### config.mk
export PLATFORM = ihp-sg13g2
export DESIGN_NAME = snoop_responder
export DESIGN_NICKNAME = d
export VERILOG_FILES = /design/src/rtl/l2_pkg.sv /design/src/rtl/mesi_snoop_next.sv /design/src/rtl/snoop_responder.sv
export SDC_FILE = /design/constraint.sdc
export NUM_CORES = 1
export LEC_CHECK = 0
export ABC_AREA = 1
export BUFFER_PORTS_ARGS = -buffer_cell sg13g2_buf_2
export CORE_ASPECT_RATIO = 2
export CORE_UTILIZATION = 54
export DETAILED_ROUTE_END_ITERATION = 10
export PLACE_DENSITY = 0.87
export SLEW_MARGIN = 20
export SYNTH_ARGS = -nofsm -noshare
export SYNTH_HDL_FRONTEND = slang
export SYNTH_SLANG_ARGS = --single-unit
### constraint.sdc
create_clock -name clock -period 5.65 [get_ports clock]
set_input_delay 0.8475 -clock clock [delete_from_list [all_inputs] [get_ports clock]]
set_output_delay 0.8475 -clock clock [all_outputs]
set_load 0.05 [all_outputs]
### src/rtl/l2_pkg.sv
// Shared L2 snoop types and address-split helpers.
package l2_pkg;

    typedef enum logic [1:0] {
        MesiI = 2'd0,
        MesiS = 2'd1,
        MesiE = 2'd2,
        MesiM = 2'd3
    } mesi_e;

    typedef enum logic [1:0] {
        OpRead  = 2'd0,
        OpWrite = 2'd1,
        OpRwim  = 2'd2,
        OpInval = 2'd3
    } bus_op_e;

    // 2'b11 is never produced.
    typedef enum logic [1:0] {
        ResNohit = 2'd0,
        ResHit   = 2'd1,
        ResHitm  = 2'd2
    } snoop_res_e;

    typedef enum logic [1:0] {
        StIdle      = 2'd0,
        StLookup    = 2'd1,
        StRespond   = 2'd2,
        StWriteback = 2'd3
    } snoop_state_e;

    // Helpers work on a 64-bit carrier; callers size-cast the result to their field width.
    function automatic logic [63:0] addr_index(input logic [63:0] addr,
                                               input int unsigned off_bits,
                                               input int unsigned idx_bits);
        return (addr >> off_bits) & ((64'd1 << idx_bits) - 64'd1);
    endfunction

    function automatic logic [63:0] addr_tag(input logic [63:0] addr,
                                             input int unsigned off_bits,
                                             input int unsigned idx_bits);
        return addr >> (off_bits + idx_bits);
    endfunction

    function automatic logic [63:0] addr_line_base(input logic [63:0] addr,
                                                   input int unsigned off_bits);
        return (addr >> off_bits) << off_bits;
    endfunction

endpackage

### src/rtl/mesi_snoop_next.sv
// Combinational snoop decision: bus op and current MESI state to result and new state.
module mesi_snoop_next
    import l2_pkg::*;
(
    input  bus_op_e    op_i,
    input  mesi_e      mesi_i,
    input  logic       hit_i,
    output snoop_res_e result_o,
    output mesi_e      next_mesi_o,
    output logic       do_update_o,
    output logic       do_writeback_o,
    output logic       error_o
);

    mesi_e cur_mesi;

    // A directory miss behaves exactly like an Invalid line.
    assign cur_mesi = hit_i ? mesi_i : MesiI;

    // Decode the MESI transition table for a remote bus operation.
    always_comb begin
        result_o       = ResNohit;
        next_mesi_o    = cur_mesi;
        do_update_o    = 1'b0;
        do_writeback_o = 1'b0;
        error_o        = 1'b0;
        unique case (op_i)
            OpRead: begin
                case (cur_mesi)
                    MesiM: begin
                        result_o       = ResHitm;
                        next_mesi_o    = MesiS;
                        do_update_o    = 1'b1;
                        do_writeback_o = 1'b1;
                    end
                    MesiE: begin
                        result_o    = ResHit;
                        next_mesi_o = MesiS;
                        do_update_o = 1'b1;
                    end
                    MesiS:   result_o = ResHit;
                    default: ;
                endcase
            end
            // Another cache writing back its own line never touches ours.
            OpWrite: ;
            OpRwim: begin
                case (cur_mesi)
                    MesiM: begin
                        result_o       = ResHitm;
                        next_mesi_o    = MesiI;
                        do_update_o    = 1'b1;
                        do_writeback_o = 1'b1;
                    end
                    MesiE, MesiS: begin
                        result_o    = ResHit;
                        next_mesi_o = MesiI;
                        do_update_o = 1'b1;
                    end
                    default: ;
                endcase
            end
            OpInval: begin
                case (cur_mesi)
                    MesiS: begin
                        result_o    = ResHit;
                        next_mesi_o = MesiI;
                        do_update_o = 1'b1;
                    end
                    // Nobody may invalidate a line we own exclusively.
                    MesiE, MesiM: error_o = 1'b1;
                    default: ;
                endcase
            end
        endcase
    end

endmodule

### src/rtl/snoop_responder.sv
// Snoop bus responder: directory lookup, MESI update and writeback sequencing.
module snoop_responder
    import l2_pkg::*;
#(
    parameter int unsigned ways       = 8,
    parameter int unsigned indexBits  = 14,
    parameter int unsigned tagBits    = 12,
    parameter int unsigned offsetBits = 6,
    localparam int unsigned AW        = tagBits + indexBits + offsetBits,
    localparam int unsigned WayW      = $clog2(ways)
) (
    input  logic                 clock,
    input  logic                 reset,
    input  logic                 snoop_valid,
    input  logic [1:0]           snoop_op,
    input  logic [AW-1:0]        snoop_addr,
    output logic                 snoop_ready,
    output logic                 lookup_req,
    output logic [indexBits-1:0] lookup_index,
    output logic [tagBits-1:0]   lookup_tag,
    input  logic                 lookup_ack,
    input  logic                 lookup_hit,
    input  logic [WayW-1:0]      lookup_way,
    input  logic [1:0]           lookup_mesi,
    output logic                 upd_valid,
    output logic [indexBits-1:0] upd_index,
    output logic [WayW-1:0]      upd_way,
    output logic [1:0]           upd_mesi,
    output logic                 result_valid,
    output logic [1:0]           snoop_result,
    output logic                 wb_req,
    output logic [AW-1:0]        wb_addr,
    input  logic                 wb_ack,
    output logic                 protocol_error
);

    snoop_state_e         state_q;
    bus_op_e              op_q;
    logic [AW-1:0]        addr_q;
    logic                 snoop_ready_q;
    logic                 lookup_req_q;
    logic [indexBits-1:0] lookup_index_q;
    logic [tagBits-1:0]   lookup_tag_q;
    logic                 result_valid_q;
    snoop_res_e           snoop_result_q;
    logic                 upd_valid_q;
    logic [indexBits-1:0] upd_index_q;
    logic [WayW-1:0]      upd_way_q;
    mesi_e                upd_mesi_q;
    logic                 wb_pending_q;
    logic                 wb_req_q;
    logic [AW-1:0]        wb_addr_q;
    logic                 protocol_error_q;

    snoop_res_e nx_result;
    mesi_e      nx_mesi;
    logic       nx_update;
    logic       nx_writeback;
    logic       nx_error;

    // Fed from the live directory response so RESPOND outputs can be registered on the ack edge.
    mesi_snoop_next u_next (
        .op_i           (op_q),
        .mesi_i         (mesi_e'(lookup_mesi)),
        .hit_i          (lookup_hit),
        .result_o       (nx_result),
        .next_mesi_o    (nx_mesi),
        .do_update_o    (nx_update),
        .do_writeback_o (nx_writeback),
        .error_o        (nx_error)
    );

    // Snoop FSM with registered handshake and result outputs.
    always_ff @(posedge clock or posedge reset) begin
        if (reset) begin
            state_q          <= StIdle;
            op_q             <= OpRead;
            addr_q           <= '0;
            snoop_ready_q    <= 1'b1;
            lookup_req_q     <= 1'b0;
            lookup_index_q   <= '0;
            lookup_tag_q     <= '0;
            result_valid_q   <= 1'b0;
            snoop_result_q   <= ResNohit;
            upd_valid_q      <= 1'b0;
            upd_index_q      <= '0;
            upd_way_q        <= '0;
            upd_mesi_q       <= MesiI;
            wb_pending_q     <= 1'b0;
            wb_req_q         <= 1'b0;
            wb_addr_q        <= '0;
            protocol_error_q <= 1'b0;
        end else begin
            // Single-cycle pulses fall back to zero unless re-armed below.
            result_valid_q   <= 1'b0;
            snoop_result_q   <= ResNohit;
            upd_valid_q      <= 1'b0;
            upd_index_q      <= '0;
            upd_way_q        <= '0;
            upd_mesi_q       <= MesiI;
            protocol_error_q <= 1'b0;
            unique case (state_q)
                StIdle: begin
                    if (snoop_valid) begin
                        op_q           <= bus_op_e'(snoop_op);
                        addr_q         <= snoop_addr;
                        lookup_index_q <= indexBits'(addr_index(64'(snoop_addr), offsetBits,
                                                                indexBits));
                        lookup_tag_q   <= tagBits'(addr_tag(64'(snoop_addr), offsetBits,
                                                            indexBits));
                        lookup_req_q   <= 1'b1;
                        snoop_ready_q  <= 1'b0;
                        state_q        <= StLookup;
                    end
                end
                StLookup: begin
                    if (lookup_ack) begin
                        lookup_req_q     <= 1'b0;
                        result_valid_q   <= 1'b1;
                        snoop_result_q   <= nx_result;
                        protocol_error_q <= nx_error;
                        wb_pending_q     <= nx_writeback;
                        if (nx_update) begin
                            upd_valid_q <= 1'b1;
                            upd_index_q <= lookup_index_q;
                            upd_way_q   <= lookup_way;
                            upd_mesi_q  <= nx_mesi;
                        end
                        state_q <= StRespond;
                    end
                end
                StRespond: begin
                    wb_pending_q <= 1'b0;
                    if (wb_pending_q) begin
                        wb_req_q  <= 1'b1;
                        wb_addr_q <= AW'(addr_line_base(64'(addr_q), offsetBits));
                        state_q   <= StWriteback;
                    end else begin
                        snoop_ready_q <= 1'b1;
                        state_q       <= StIdle;
                    end
                end
                StWriteback: begin
                    if (wb_ack) begin
                        wb_req_q      <= 1'b0;
                        wb_addr_q     <= '0;
                        snoop_ready_q <= 1'b1;
                        state_q       <= StIdle;
                    end
                end
            endcase
        end
    end

    assign snoop_ready    = snoop_ready_q;
    assign lookup_req     = lookup_req_q;
    assign lookup_index   = lookup_index_q;
    assign lookup_tag     = lookup_tag_q;
    assign result_valid   = result_valid_q;
    assign snoop_result   = snoop_result_q;
    assign upd_valid      = upd_valid_q;
    assign upd_index      = upd_index_q;
    assign upd_way        = upd_way_q;
    assign upd_mesi       = upd_mesi_q;
    assign wb_req         = wb_req_q;
    assign wb_addr        = wb_addr_q;
    assign protocol_error = protocol_error_q;

endmodule
==> results of run 1 <==
[sequential cells by signal, indices dropped and copies added (netlist names)]
register and flops:
upd_mesi 1, addr_q 25, state_q 2, lookup_tag 1, snoop_ready 1, wb_pending_q 1, lookup_req 1, result_valid 1
upd_way 3, wb_addr 26, protocol_error 1, upd_index 14, op_q 2, upd_valid 1, snoop_result 2, wb_req 1
[power by group through the flow]
stage	registers (uW)	clock network, uW	logic [uW]
after floorplan	1430	0	219
after global placement	1140	0	679
after detailed placement	1150	0	696
after CTS	1150	624	701
after global routing	1160	644	738
final	1150	615	693
[synthesized netlist by cell type]
master	number
inv_2	1
o21ai_1	31
buf_1	7
nand2b_1	2
nor2_1	26
nand2_2	2
nor2_2	4
nor2b_1	2
nor3_1	10
buf_8	7
inv_4	1
nor4_1	1
buf_2	2
a21oi_1	17
nor3_2	9
nand2_1	36
buf_4	4
mux2_1	12
inv_1	52
nand3_1	4
tielo	1
dfrbpq_1	83
buf_16	1
[stage by stage]
step | worst slack [ns] | hold slack [ns] | area [sq um] | utilization, %
floorplan | 3.16 | 0.232 | 6250 | -
global placement | 3.63 | 0.241 | 7180 | 64.6
detailed placement | 3.59 | 0.244 | 7180 | 64.6
CTS | 3.89 | 0.251 | 8000 | 72.0
global route | 3.81 | 0.254 | 8000 | 72.0
finish | 3.91 | 0.248 | 8000 | 72.0
[cell usage in the layout (no fill, tap or decap)]
cell and instances:
buf_2 116, a21oi_1 17, buf_16 16, nor3_2 9, dfrbpq_1 83, tielo 7
nor3_1 10, nand3_1 4, nor2_1 26, inv_1 65, nor2b_1 2, nand2b_1 2
o21ai_1 31, buf_1 30, nand2_2 2, mux2_1 12, inv_2 1, nor4_1 1
nand2_1 36, buf_8 1, inv_4 1, nor2_2 4
[how the worst min path moves through the flow]
stage	endpoint	slack [ns]	depth (start not counted)
3_3_place_gp	upd_mesi[0]	0.24	1
2_1_floorplan	upd_mesi[0]	0.23	1
4_1_cts	upd_mesi[0]	0.25	1
5_1_grt	upd_mesi[0]	0.25	1
6_report	upd_mesi[0]	0.25	1
3_5_place_dp	upd_mesi[0]	0.24	1
[metal layers]
metal / global-route usage (%) / vias up / routed length [um]
Metal5: 0 / - / 0
Metal4: 0.330 / 0 / 1030
Metal3: 10.5 / 98 / 4570
Metal2: 27.3 / 1235 / 7360
Metal1: - / 1347 / -
[final cells by class]
type	count	share of cell area, %
flip-flops and latches	83	50.8
clock buffers	17	9.37
multi-input cells	156	18.6
inverters	54	3.77
clock inverters	13	0.885
repair buffers	146	15.9
tie cells	7	0.635
[cell families (layout without fill, tap and decap cells)]
kind of cell | after synthesis | after routing | synth area share (%)
AO/OA/AOI/OAI | 48 | 48 | 7.02
buffers and inverters | 75 | 230 | 10.3
flip-flops | 83 | 83 | 65.6
multiplexers | 12 | 12 | 3.51
other | 1 | 7 | 0.117
AND/OR/NAND/NOR | 96 | 96 | 13.5
==> results.env, run 1 <==
CLOCK-SKEW-FINAL_NS=0.00876
AREA_TAKEN_BY_MULTI_INPUT_LOGIC_GATES_SQ_UM=1490
FIRST_GLOBAL_VIAS=2565
GLOBALROUTE.TOTALOVERFLOW=0
HOLD_PATH_CLASS='reg2reg'
PINS_OVER_THEIR_FANOUT_LIMIT=1
ROUTED_WIRELENGTH_NORMALIZED_BY_INSTANCE_COUNT_UM=27.2
FMAXACHIEVABLE_GHz=0.575
PATH_MAX_FANOUT=7
IO-PIN-COUNT=130
FINAL-SEQ-AREA_SQ_UM=4070
SYNTH_LARGEST_AREA_CELL='dfrbpq_1'
TRITONCTS='done'
FIN_CRIT_NS=1.74
CTS.REPAIR_TIMING.SETUP_BUFFER_COUNT=0
FINAL_ROUTED_DRC_VIOLATION_TOTAL=0
TAP-CELL-COUNT=0
MAX_STAGE_DELAY_NS=0.23
WORST_SETUP_PATH_ENDPOINT='wb_addr[14]'
FF2FF_SETUP_SLACK_NS=4.20
CP_CELL_SEQUENCE='buf_2 -> inv_1 -> buf_1 -> buf_1 -> buf_1 -> buf_1'
YOSYSSEQAREASHARE_PCT=65.6
POWER.SHARE.SWITCHING_PCT=31.1
WORST-ENDPOINT-ARRIVAL_NS=1.85
CLK_ROOT_BUFFER_CELL='buf_8'
TIMING.CRITICAL_PATH.FROM_TYPE='primary input'
REPORT.FINAL.SETUP_VIOL=0
HTREEDEPTH=4
DRT_PRE_ANTENNA_ITERS=4
LEAKAGE_uW=0.264
WORSTHOLDSTART='op_q[1]'
CP-STARTPOINT='reset'
DIE_AREA_SQ_UM=20700
CLOCK_SINKS=83
NUM_ANTENNA_CELLS=0
R2R-START='state_q[1]'
CRIT-REG2REG-CAPTURE='wb_addr[30]'
PART_OF_THE_TOTAL_POWER_DISSIPATED_IN_SEQUENTIAL_ELEMENTS_PCT=46.7
POSTSYNTHREGISTERBITS=83
TIMING.CRITICAL_PATH.MODE_CELL='buf_1'
AREAGROWTHSYNTHTOFINISH_PCT=29.0
LAYOUT.NETS=510
TOTAL_INTERNAL_POWER_uW=1690
INITIAL_UTILIZATION_PCT=55.8
FINAL_HOLD_VIO_COUNT=0
WORSTSETUPPATHTYPE='in2async'
SYNTH.DISTINCT_CELLS=23
CRIT_CELLS=6
VIAS_PER_CELL=5.63
RELATIVE_CONTRIBUTION_OF_COMBINATIONAL_CELLS_TO_TOTAL_POWER_PCT=28.2
POST_ROUTE_CELLS_DRIVE_ABOVE_1_SHARE_PCT=31.5
POST_CTS.RESIZED_INSTANCES=0
FAILED_CHECKS='max-fanout violations'
CTSHOLDBUFFERS=0
ANTENNA_VIOLATIONS_BEFORE_REPAIR=0
FINAL_MAX_SLEW_VIOL_COUNT=0
ANTENNA_VIOLATING_NETS_POST_ROUTE=0
SLOWEST_STAGE='buf_1'
CLK-INSERTION-DELAY-LATE_NS=0.29
GRT_MAX_DEGREE=17
MAX-CAP-VIOLATIONS=0
NETLIST_AREA_SQ_UM=6200
CORE_AREA_SQ_UM=11100
FILLERS=463
DIE_HEIGHT_UM=187
CLK_PIN_SLEW_NS=0.03
SYNTH-WARNING-COUNT=1
CORE.ROWCOUNT=39
PORT_BUFFERS=116
POST-LAYOUT-TOTAL-POWER_uW=2460
SYN_AVG_CELL_AREA_SQ_UM=19.7
GRTUSAGETOTAL_PCT=8.94
WORST_REG2REG_PATH_DEPTH=5
CTS_MADE_BUFFERS=17
VDD.IR_DROP.WORST_mV=1.75
NETSWITCHINGPOWER_uW=764
CLK_PATH_BUF_DEPTH=2
PERIOD_SHARE_PCT=30.8
MAX-SLEW-MARGIN-REL_PCT=81.2
POST_SYNTH_MAIN_AREA_CONTRIBUTORS='dfrbpq_1, inv_1, o21ai_1, nand2_1, mux2_1'
RSZ0062_AT_GRT='false'
SYNTHCELLS=315
NUM_VIAS=2680
TIGHTEST_SLEW_NS=0.472
END_KIND='async pin'
DETAILED_PLACE_HPWL_UM=10200
LAYOUT.CELLS.NON_FILLER=476
CP.BUFFERS_INVERTERS=6
DIE_W_UM=111
CRIT_REQUIRED_NS=5.77
POST-PLACE-CELLS=446
SETUP_TNS_NS=0
FIRST_PASS_GRT_WIRE_LENGTH_UM=19300
STATUS='finished, violations left'
YOSYSTOPAREACELLSHARE_PCT=65.6
POSTROUTEWIRELENGTH_UM=13000
POWER_DENSITY_nW_PER_UM2=307
DRT_ITER0_MARKERS=189
KIND_OF_CELL_ADDING_THE_MOST_DELAY_TO_THE_CRITICAL_PATH='buffers and inverters'
POWER_FRAC_CLOCK_PCT=25.0
FINALWEIGHTEDCONGESTION=0.537
No activity file was read; power rests on OpenSTA's default activity.
==> inputs of run 2 (changes only) <==
--- a/config.mk
+++ b/config.mk
@@ -8,9 +8,9 @@
 export ABC_AREA = 1
 export BUFFER_PORTS_ARGS = -buffer_cell sg13g2_buf_2
 export CORE_ASPECT_RATIO = 2
-export CORE_UTILIZATION = 54
+export CORE_UTILIZATION = 50
 export DETAILED_ROUTE_END_ITERATION = 10
-export PLACE_DENSITY = 0.87
+export PLACE_DENSITY = 0.81
 export SLEW_MARGIN = 20
 export SYNTH_ARGS = -nofsm -noshare
 export SYNTH_HDL_FRONTEND = slang
==> constraint.sdc (replaced) <==
create_clock -name clock -period 1.6 [get_ports clock]
set_input_delay 0.24 -clock clock [delete_from_list [all_inputs] [get_ports clock]]
set_output_delay 0.24 -clock clock [all_outputs]
set_load 0.05 [all_outputs]
==> run 2 against run 1 <==
- the run still ends with max-fanout violations unresolved
- critical path depth unchanged
- non-clock buffer count is 7 higher
- via count decreased by 2.6%
- cell area is 0.93% higher
- first-iteration DRC count fell by 23%
- clock skew shrank 0.0021 ns
- combinational power rose to 3.6 times the previous value
- sequential share of layout area decreased by 0.47 points
- critical path type is now reg2reg
- largest power group unchanged
==> results.env, run 2 (same netlist as run 1, synthesis figures left out) <==
STATUS='finished, violations left'
MAX-SLEW-MARGIN-REL_PCT=90.1
CP_CELL_SEQUENCE='nand2_1 -> nor2b_1 -> buf_1 -> buf_1 -> nand2_1 -> o21ai_1'
DETAILED_PLACE_HPWL_UM=10100
FINAL.HOLD.WORST_SLACK_NS=0.0964
DRT_PRE_ANTENNA_ITERS=5
SLOWEST_STAGE='dfrbpq_1'
FMAXACHIEVABLE_GHz=0.859
MAX_STAGE_DELAY_NS=0.27
LAYOUT.CELLS.NON_FILLER=483
PATH_MAX_FANOUT=8
FINAL_HOLD_VIO_COUNT=0
END_KIND='flip-flop'
FIRST_PASS_GRT_WIRE_LENGTH_UM=19100
TRITONCTS='done'
PINS_OVER_THEIR_FANOUT_LIMIT=1
POST-PLACE-CELLS=453
WORST-ENDPOINT-ARRIVAL_NS=1.32
DR_WL_METAL4_UM=405
FAILED_CHECKS='max-fanout violations'
HOLD_PATH_CLASS='in2reg'
NUM_ANTENNA_CELLS=0
FIN_CRIT_NS=1.16
POWER_DENSITY_nW_PER_UM2=1080
CRIT_CELLS=6
FINAL_ROUTED_DRC_VIOLATION_TOTAL=0
CLOCK_SINKS=83
PORT_BUFFERS=116
MAX-CAP-VIOLATIONS=0
CTS.REPAIR_TIMING.SETUP_BUFFER_COUNT=0
VDD.IR_DROP.WORST_mV=11.1
TIGHTEST_SLEW_NS=0.249
CLOCK-SKEW-FINAL_NS=0.00668
DIE_W_UM=114
FINAL_MAX_SLEW_VIOL_COUNT=0
LAYOUT.CELLS.MOST_COMMON_LIST='buf_2, dfrbpq_1, inv_1'
ANTENNA_VIOLATIONS_BEFORE_REPAIR=0
GRTUSAGETOTAL_PCT=8.35
TAP-CELL-COUNT=0
CORE_AREA_SQ_UM=12100
CP.BUFFERS_INVERTERS=2
SETUP_TNS_NS=0
FILLERS=570
DIE_HEIGHT_UM=193
REPORT.FINAL.SETUP_VIOL=0
WORSTSETUPPATHTYPE='reg2reg'
ROUTED_WIRELENGTH_NORMALIZED_BY_INSTANCE_COUNT_UM=26.3
LAYOUT.CELLS.MOST_COMMON='buf_2'
KIND_OF_CELL_ADDING_THE_MOST_DELAY_TO_THE_CRITICAL_PATH='buffers and inverters'
METAL3WIRELENGTH_UM=4700
AREAGROWTHSYNTHTOFINISH_PCT=30.2
CLK-INSERTION-DELAY-LATE_NS=0.29
CTS_MADE_BUFFERS=17
CLK_PATH_BUF_DEPTH=2
GRT_MAX_DEGREE=17
CORE.ROWCOUNT=41
LEAKAGE_uW=0.318
WORST_REG2REG_PATH_DEPTH=6
RSZ0062_AT_GRT='false'
POST_ROUTE_CELLS_DRIVE_ABOVE_1_SHARE_PCT=32.1
CTSHOLDBUFFERS=0
GLOBALROUTE.TOTALOVERFLOW=0
TIMING.CRITICAL_PATH.FROM_TYPE='flip-flop'
DRT_ITER0_MARKERS=145
DIE_AREA_SQ_UM=21900
CRIT_REQUIRED_NS=1.76
WIRELENGTH_METAL2_UM=7580
CLK_ROOT_BUFFER_CELL='buf_8'
NUM_VIAS=2609
POSTROUTEWIRELENGTH_UM=12700
INITIAL_UTILIZATION_PCT=51.1
FIRST_GLOBAL_VIAS=2709
LARGEST_REGISTER_FF_COUNT=26
LAYOUT.NETS=517
CLK_PIN_SLEW_NS=0.03
NUMBER_OF_CELLS_ON_THE_WORST_HOLD_PATH=3
FINALWEIGHTEDCONGESTION=0.513
HTREEDEPTH=4
ANTENNA_VIOLATING_NETS_POST_ROUTE=0
POST_CTS.RESIZED_INSTANCES=0
IO-PIN-COUNT=130
FINAL_CORE_UTILIZATION_PCT=66.6
PERIOD_SHARE_PCT=72.8
VIAS_PER_CELL=5.40
## run 2: changes by cell type in the layout (fill, tap and decap cells not counted), sizes merged
cell,delta
buf,+7
## run 2: metal layers
metal	track usage [%]	share of wire (%)	vias up
Metal3	10.8	37	61
Metal1	-	-	1372
Metal2	24.0	60	1176
Metal5	0	0	-
Metal4	0	3.2	0
## run 2: through the flow
step                      worst slack (ns)  power [uW]  cell area (sq um)
final                                0.435        8690               8070
after global routing                 0.344        9030               8070
after CTS                            0.454        8740               8070
after detailed placement             0.458        6550               7250
after global placement               0.506        6470               7250
after floorplan                      0.429        5820               6250
## run 2: power by group
group          switching (uW)  internal (uW)
registers                 285           3760
logic                    1770            702
clock network             656           1520
total                    2710           5980
## run 2: worst paths after layout
path | start | endpoint | slack, ns
min | lookup_way[2] | upd_way[2] | 0.1
min in group asynchronous | reset | addr_q[26] | 0.20
max | state_q[1] | wb_addr[7] | 0.44
max reg2reg | state_q[1] | wb_addr[7] | 0.44
max in group asynchronous | reset | addr_q[24] | 0.94
min reg2reg | op_q[1] | upd_mesi[0] | 0.25
## run 2: worst min-delay path, cell delays in order
cell and delay (ns):
buf_2 0.06, inv_1 0.03, nor3_1 0.03
## run 2: area by class of cell
type | count | area, sq um | share of cell area [%]
sequential | 83 | 4070 | 50.4
multi-input combinational | 156 | 1490 | 18.5
timing repair buffer | 153 | 1340 | 16.6
clock buffer | 17 | 749 | 9.28
inverter | 54 | 303 | 3.75
clock inverter | 13 | 70.8 | 0.877
tie | 7 | 50.8 | 0.629
==> inputs of run 3 (changes only) <==
==> constraint.sdc (replaced) <==
create_clock -name clock -period 1.2 [get_ports clock]
set_input_delay 0.18 -clock clock [delete_from_list [all_inputs] [get_ports clock]]
set_output_delay 0.18 -clock clock [all_outputs]
set_load 0.05 [all_outputs]
==> run 3 against run 2 <==
- non-clock buffer count unchanged
- largest power group unchanged
- the flow still finishes with violations (max-fanout violations)
- sequential power rose by 34%
- clock skew shrank 0.0034 ns
- utilization up 0.46 points
- power increased by 34%
- critical path depth did not move
- fmax increased by 8.5%
- cell area rose by 0.70%
- wire length increased by 2.0%
- critical path type unchanged
- clock-buffer cell count stayed put
- first-iteration DRC count increased by 3.4%
- worst hold slack got worse by 0.055 ns
==> results.env, run 3 (same netlist as run 1, synthesis figures left out) <==
WORSTHOLDSTART='lookup_way[2]'
POWER.SHARE.SWITCHING_PCT=31.0
CLK_PATH_BUF_DEPTH=2
ROUTED_WIRELENGTH_NORMALIZED_BY_INSTANCE_COUNT_UM=26.8
TAP-CELL-COUNT=0
R2R-START='state_q[1]'
IO-PIN-COUNT=130
MAX-SLEW-MARGIN-REL_PCT=90.8
TIMING.CRITICAL_PATH.MODE_CELL='nand2_1'
GRT.BUSIEST_LAYER='Metal2'
DRT_ITER0_MARKERS=150
LARGEST_REGISTER_FF_COUNT=26
FINAL_MAX_SLEW_VIOL_COUNT=0
LAYOUT.CELLS.MOST_COMMON='buf_2'
GRT.METAL2_USAGE_PCT=24.4
DIE_HEIGHT_UM=193
CRIT-REG2REG-CAPTURE='wb_addr[7]'
INITIAL_UTILIZATION_PCT=51.1
POWER_FRAC_CLOCK_PCT=24.9
CRIT_REQUIRED_NS=1.36
HOLD_END='upd_way[2]'
RSZ0062_AT_GRT='false'
CORE_AREA_SQ_UM=12100
TRITONCTS='done'
POWER_DENSITY_nW_PER_UM2=1430
NETSWITCHINGPOWER_uW=3590
PART_OF_THE_TOTAL_POWER_DISSIPATED_IN_SEQUENTIAL_ELEMENTS_PCT=46.6
PORT_BUFFERS=116
LAYOUT.CELLS.MOST_COMMON_LIST='buf_2, dfrbpq_1, inv_1'
FF2FF_SETUP_SLACK_NS=0.13
FINALWEIGHTEDCONGESTION=0.518
GRT_MAX_DEGREE=17
TIMING.CRITICAL_PATH.FROM_TYPE='flip-flop'
LEAKAGE_uW=0.319
MAX-CAP-VIOLATIONS=0
GRTUSAGETOTAL_PCT=8.37
REPORT.FINAL.SETUP_VIOL=0
PINS_OVER_THEIR_FANOUT_LIMIT=1
VDD.IR_DROP.WORST_mV=16.9
CTS.REPAIR_TIMING.SETUP_BUFFER_COUNT=0
VIAS_PER_CELL=5.37
STATUS='finished, violations left'
GRT_UTIL_METAL3_PCT=10.5
HTREEDEPTH=4
AREAGROWTHSYNTHTOFINISH_PCT=31.1
DIE_W_UM=114
CP_CELL_SEQUENCE='nand2_1 -> nor2b_1 -> buf_1 -> buf_2 -> nand2_1 -> o21ai_1'
CLK-INSERTION-DELAY-LATE_NS=0.29
HOLD_PATH_CLASS='in2reg'
LAYOUT.NETS=517
CTSHOLDBUFFERS=0
NUM_VIAS=2594
WORST_REG2REG_PATH_DEPTH=6
TIGHTEST_SLEW_NS=0.232
RELATIVE_CONTRIBUTION_OF_COMBINATIONAL_CELLS_TO_TOTAL_POWER_PCT=28.4
FAILED_CHECKS='max-fanout violations'
PERIOD_SHARE_PCT=89.4
CLOCK_SINKS=83
POSTROUTEWIRELENGTH_UM=12900
ANTENNA_VIOLATIONS_BEFORE_REPAIR=0
USE_METAL4_PCT=0
ANTENNA_VIOLATING_NETS_POST_ROUTE=0
DIE_AREA_SQ_UM=21900
CLOCK-SKEW-FINAL_NS=0.00325
MAX_STAGE_DELAY_NS=0.27
DRT_PRE_ANTENNA_ITERS=4
SLOWEST_STAGE='dfrbpq_1'
FMAXACHIEVABLE_GHz=0.932
FIRST_GLOBAL_VIAS=2631
SETUP_TNS_NS=0
GLOBALROUTE.TOTALOVERFLOW=0
CLK_PIN_SLEW_NS=0.03
DETAILED_PLACE_HPWL_UM=10300
POST_CTS.RESIZED_INSTANCES=0
TOTAL_INTERNAL_POWER_uW=8010
FINAL_ROUTED_DRC_VIOLATION_TOTAL=0
POST_ROUTE_CELLS_DRIVE_ABOVE_1_SHARE_PCT=34.8
PATH_MAX_FANOUT=8
FIN_CRIT_NS=1.07
END_KIND='flip-flop'
CORE.ROWCOUNT=41
CLK_ROOT_BUFFER_CELL='buf_8'
NUM_ANTENNA_CELLS=0
WORSTSETUPPATHTYPE='reg2reg'
FIRST_PASS_GRT_WIRE_LENGTH_UM=19100
CTS_MADE_BUFFERS=17
WORST-ENDPOINT-ARRIVAL_NS=1.24
FILLERS=556
FINAL_HOLD_VIO_COUNT=0
FINAL_CORE_UTILIZATION_PCT=67.0
NUMBER_OF_CELLS_ON_THE_WORST_HOLD_PATH=3
run 3: power by group through the flow:
stage               logic [uW]  clock network, uW  registers [uW]
detailed placement        3320                  0            5440
CTS                       3340               2930            5410
floorplan                 1030                  0            6730
global placement          3260                  0            5400
global route              3520               3030            5480
finish                    3300               2900            5410
run 3: how the worst max path moves through the flow:
stage / start / endpoint / slack [ns] / cells after the start
after detailed placement: state_q[1] / wb_addr[11] / 0.15 / 5
after global routing: state_q[1] / wb_addr[16] / 0.04 / 6
final: state_q[1] / wb_addr[7] / 0.13 / 6
after CTS: state_q[1] / wb_addr[7] / 0.14 / 6
after global placement: state_q[1] / wb_addr[11] / 0.18 / 5
after floorplan: reset / addr_q[10] / 0.09 / 1
run 3: critical path: cells and delay by family, from the launching register on:
| family | cells | cell delay [ns] |
|---|---|---|
| compound gates | 1 | 0.04 |
| buf+inv | 2 | 0.36 |
| flops | 1 | 0.27 |
| simple gates | 3 | 0.28 |
run 3: layout make-up:
| type | count | area [sq um] | share of cell area, % |
|---|---|---|---|
| multi-input cells | 156 | 1490 | 18.3 |
| tie cells | 7 | 50.8 | 0.625 |
| flip-flops and latches | 83 | 4070 | 50.0 |
| clock inverters | 13 | 70.8 | 0.871 |
| inverters | 54 | 303 | 3.73 |
| clock buffers | 17 | 749 | 9.22 |
| repair buffers | 153 | 1400 | 17.2 |
run 3: metrics by stage:
step	power [uW]	std cells	worst slack (ns)	hold slack, ns	instance area (sq um)
2_1_floorplan	7760	321	0.0891	0.232	6250
3_3_place_gp	8660	451	0.178	0.237	7290
3_5_place_dp	8760	453	0.145	0.246	7310
4_1_cts	11700	483	0.143	0.0251	8130
5_1_grt	12000	483	0.0358	0.0204	8130
6_report	11600	483	0.127	0.0410	8130
run 3: per-layer routing:
| metal | wire length, um | share of wire (%) |
|---|---|---|
| Metal3 | 4670 | 36 |
| Metal2 | 7960 | 61 |
| Metal5 | 0 | 0 |
| Metal4 | 324 | 2.5 |
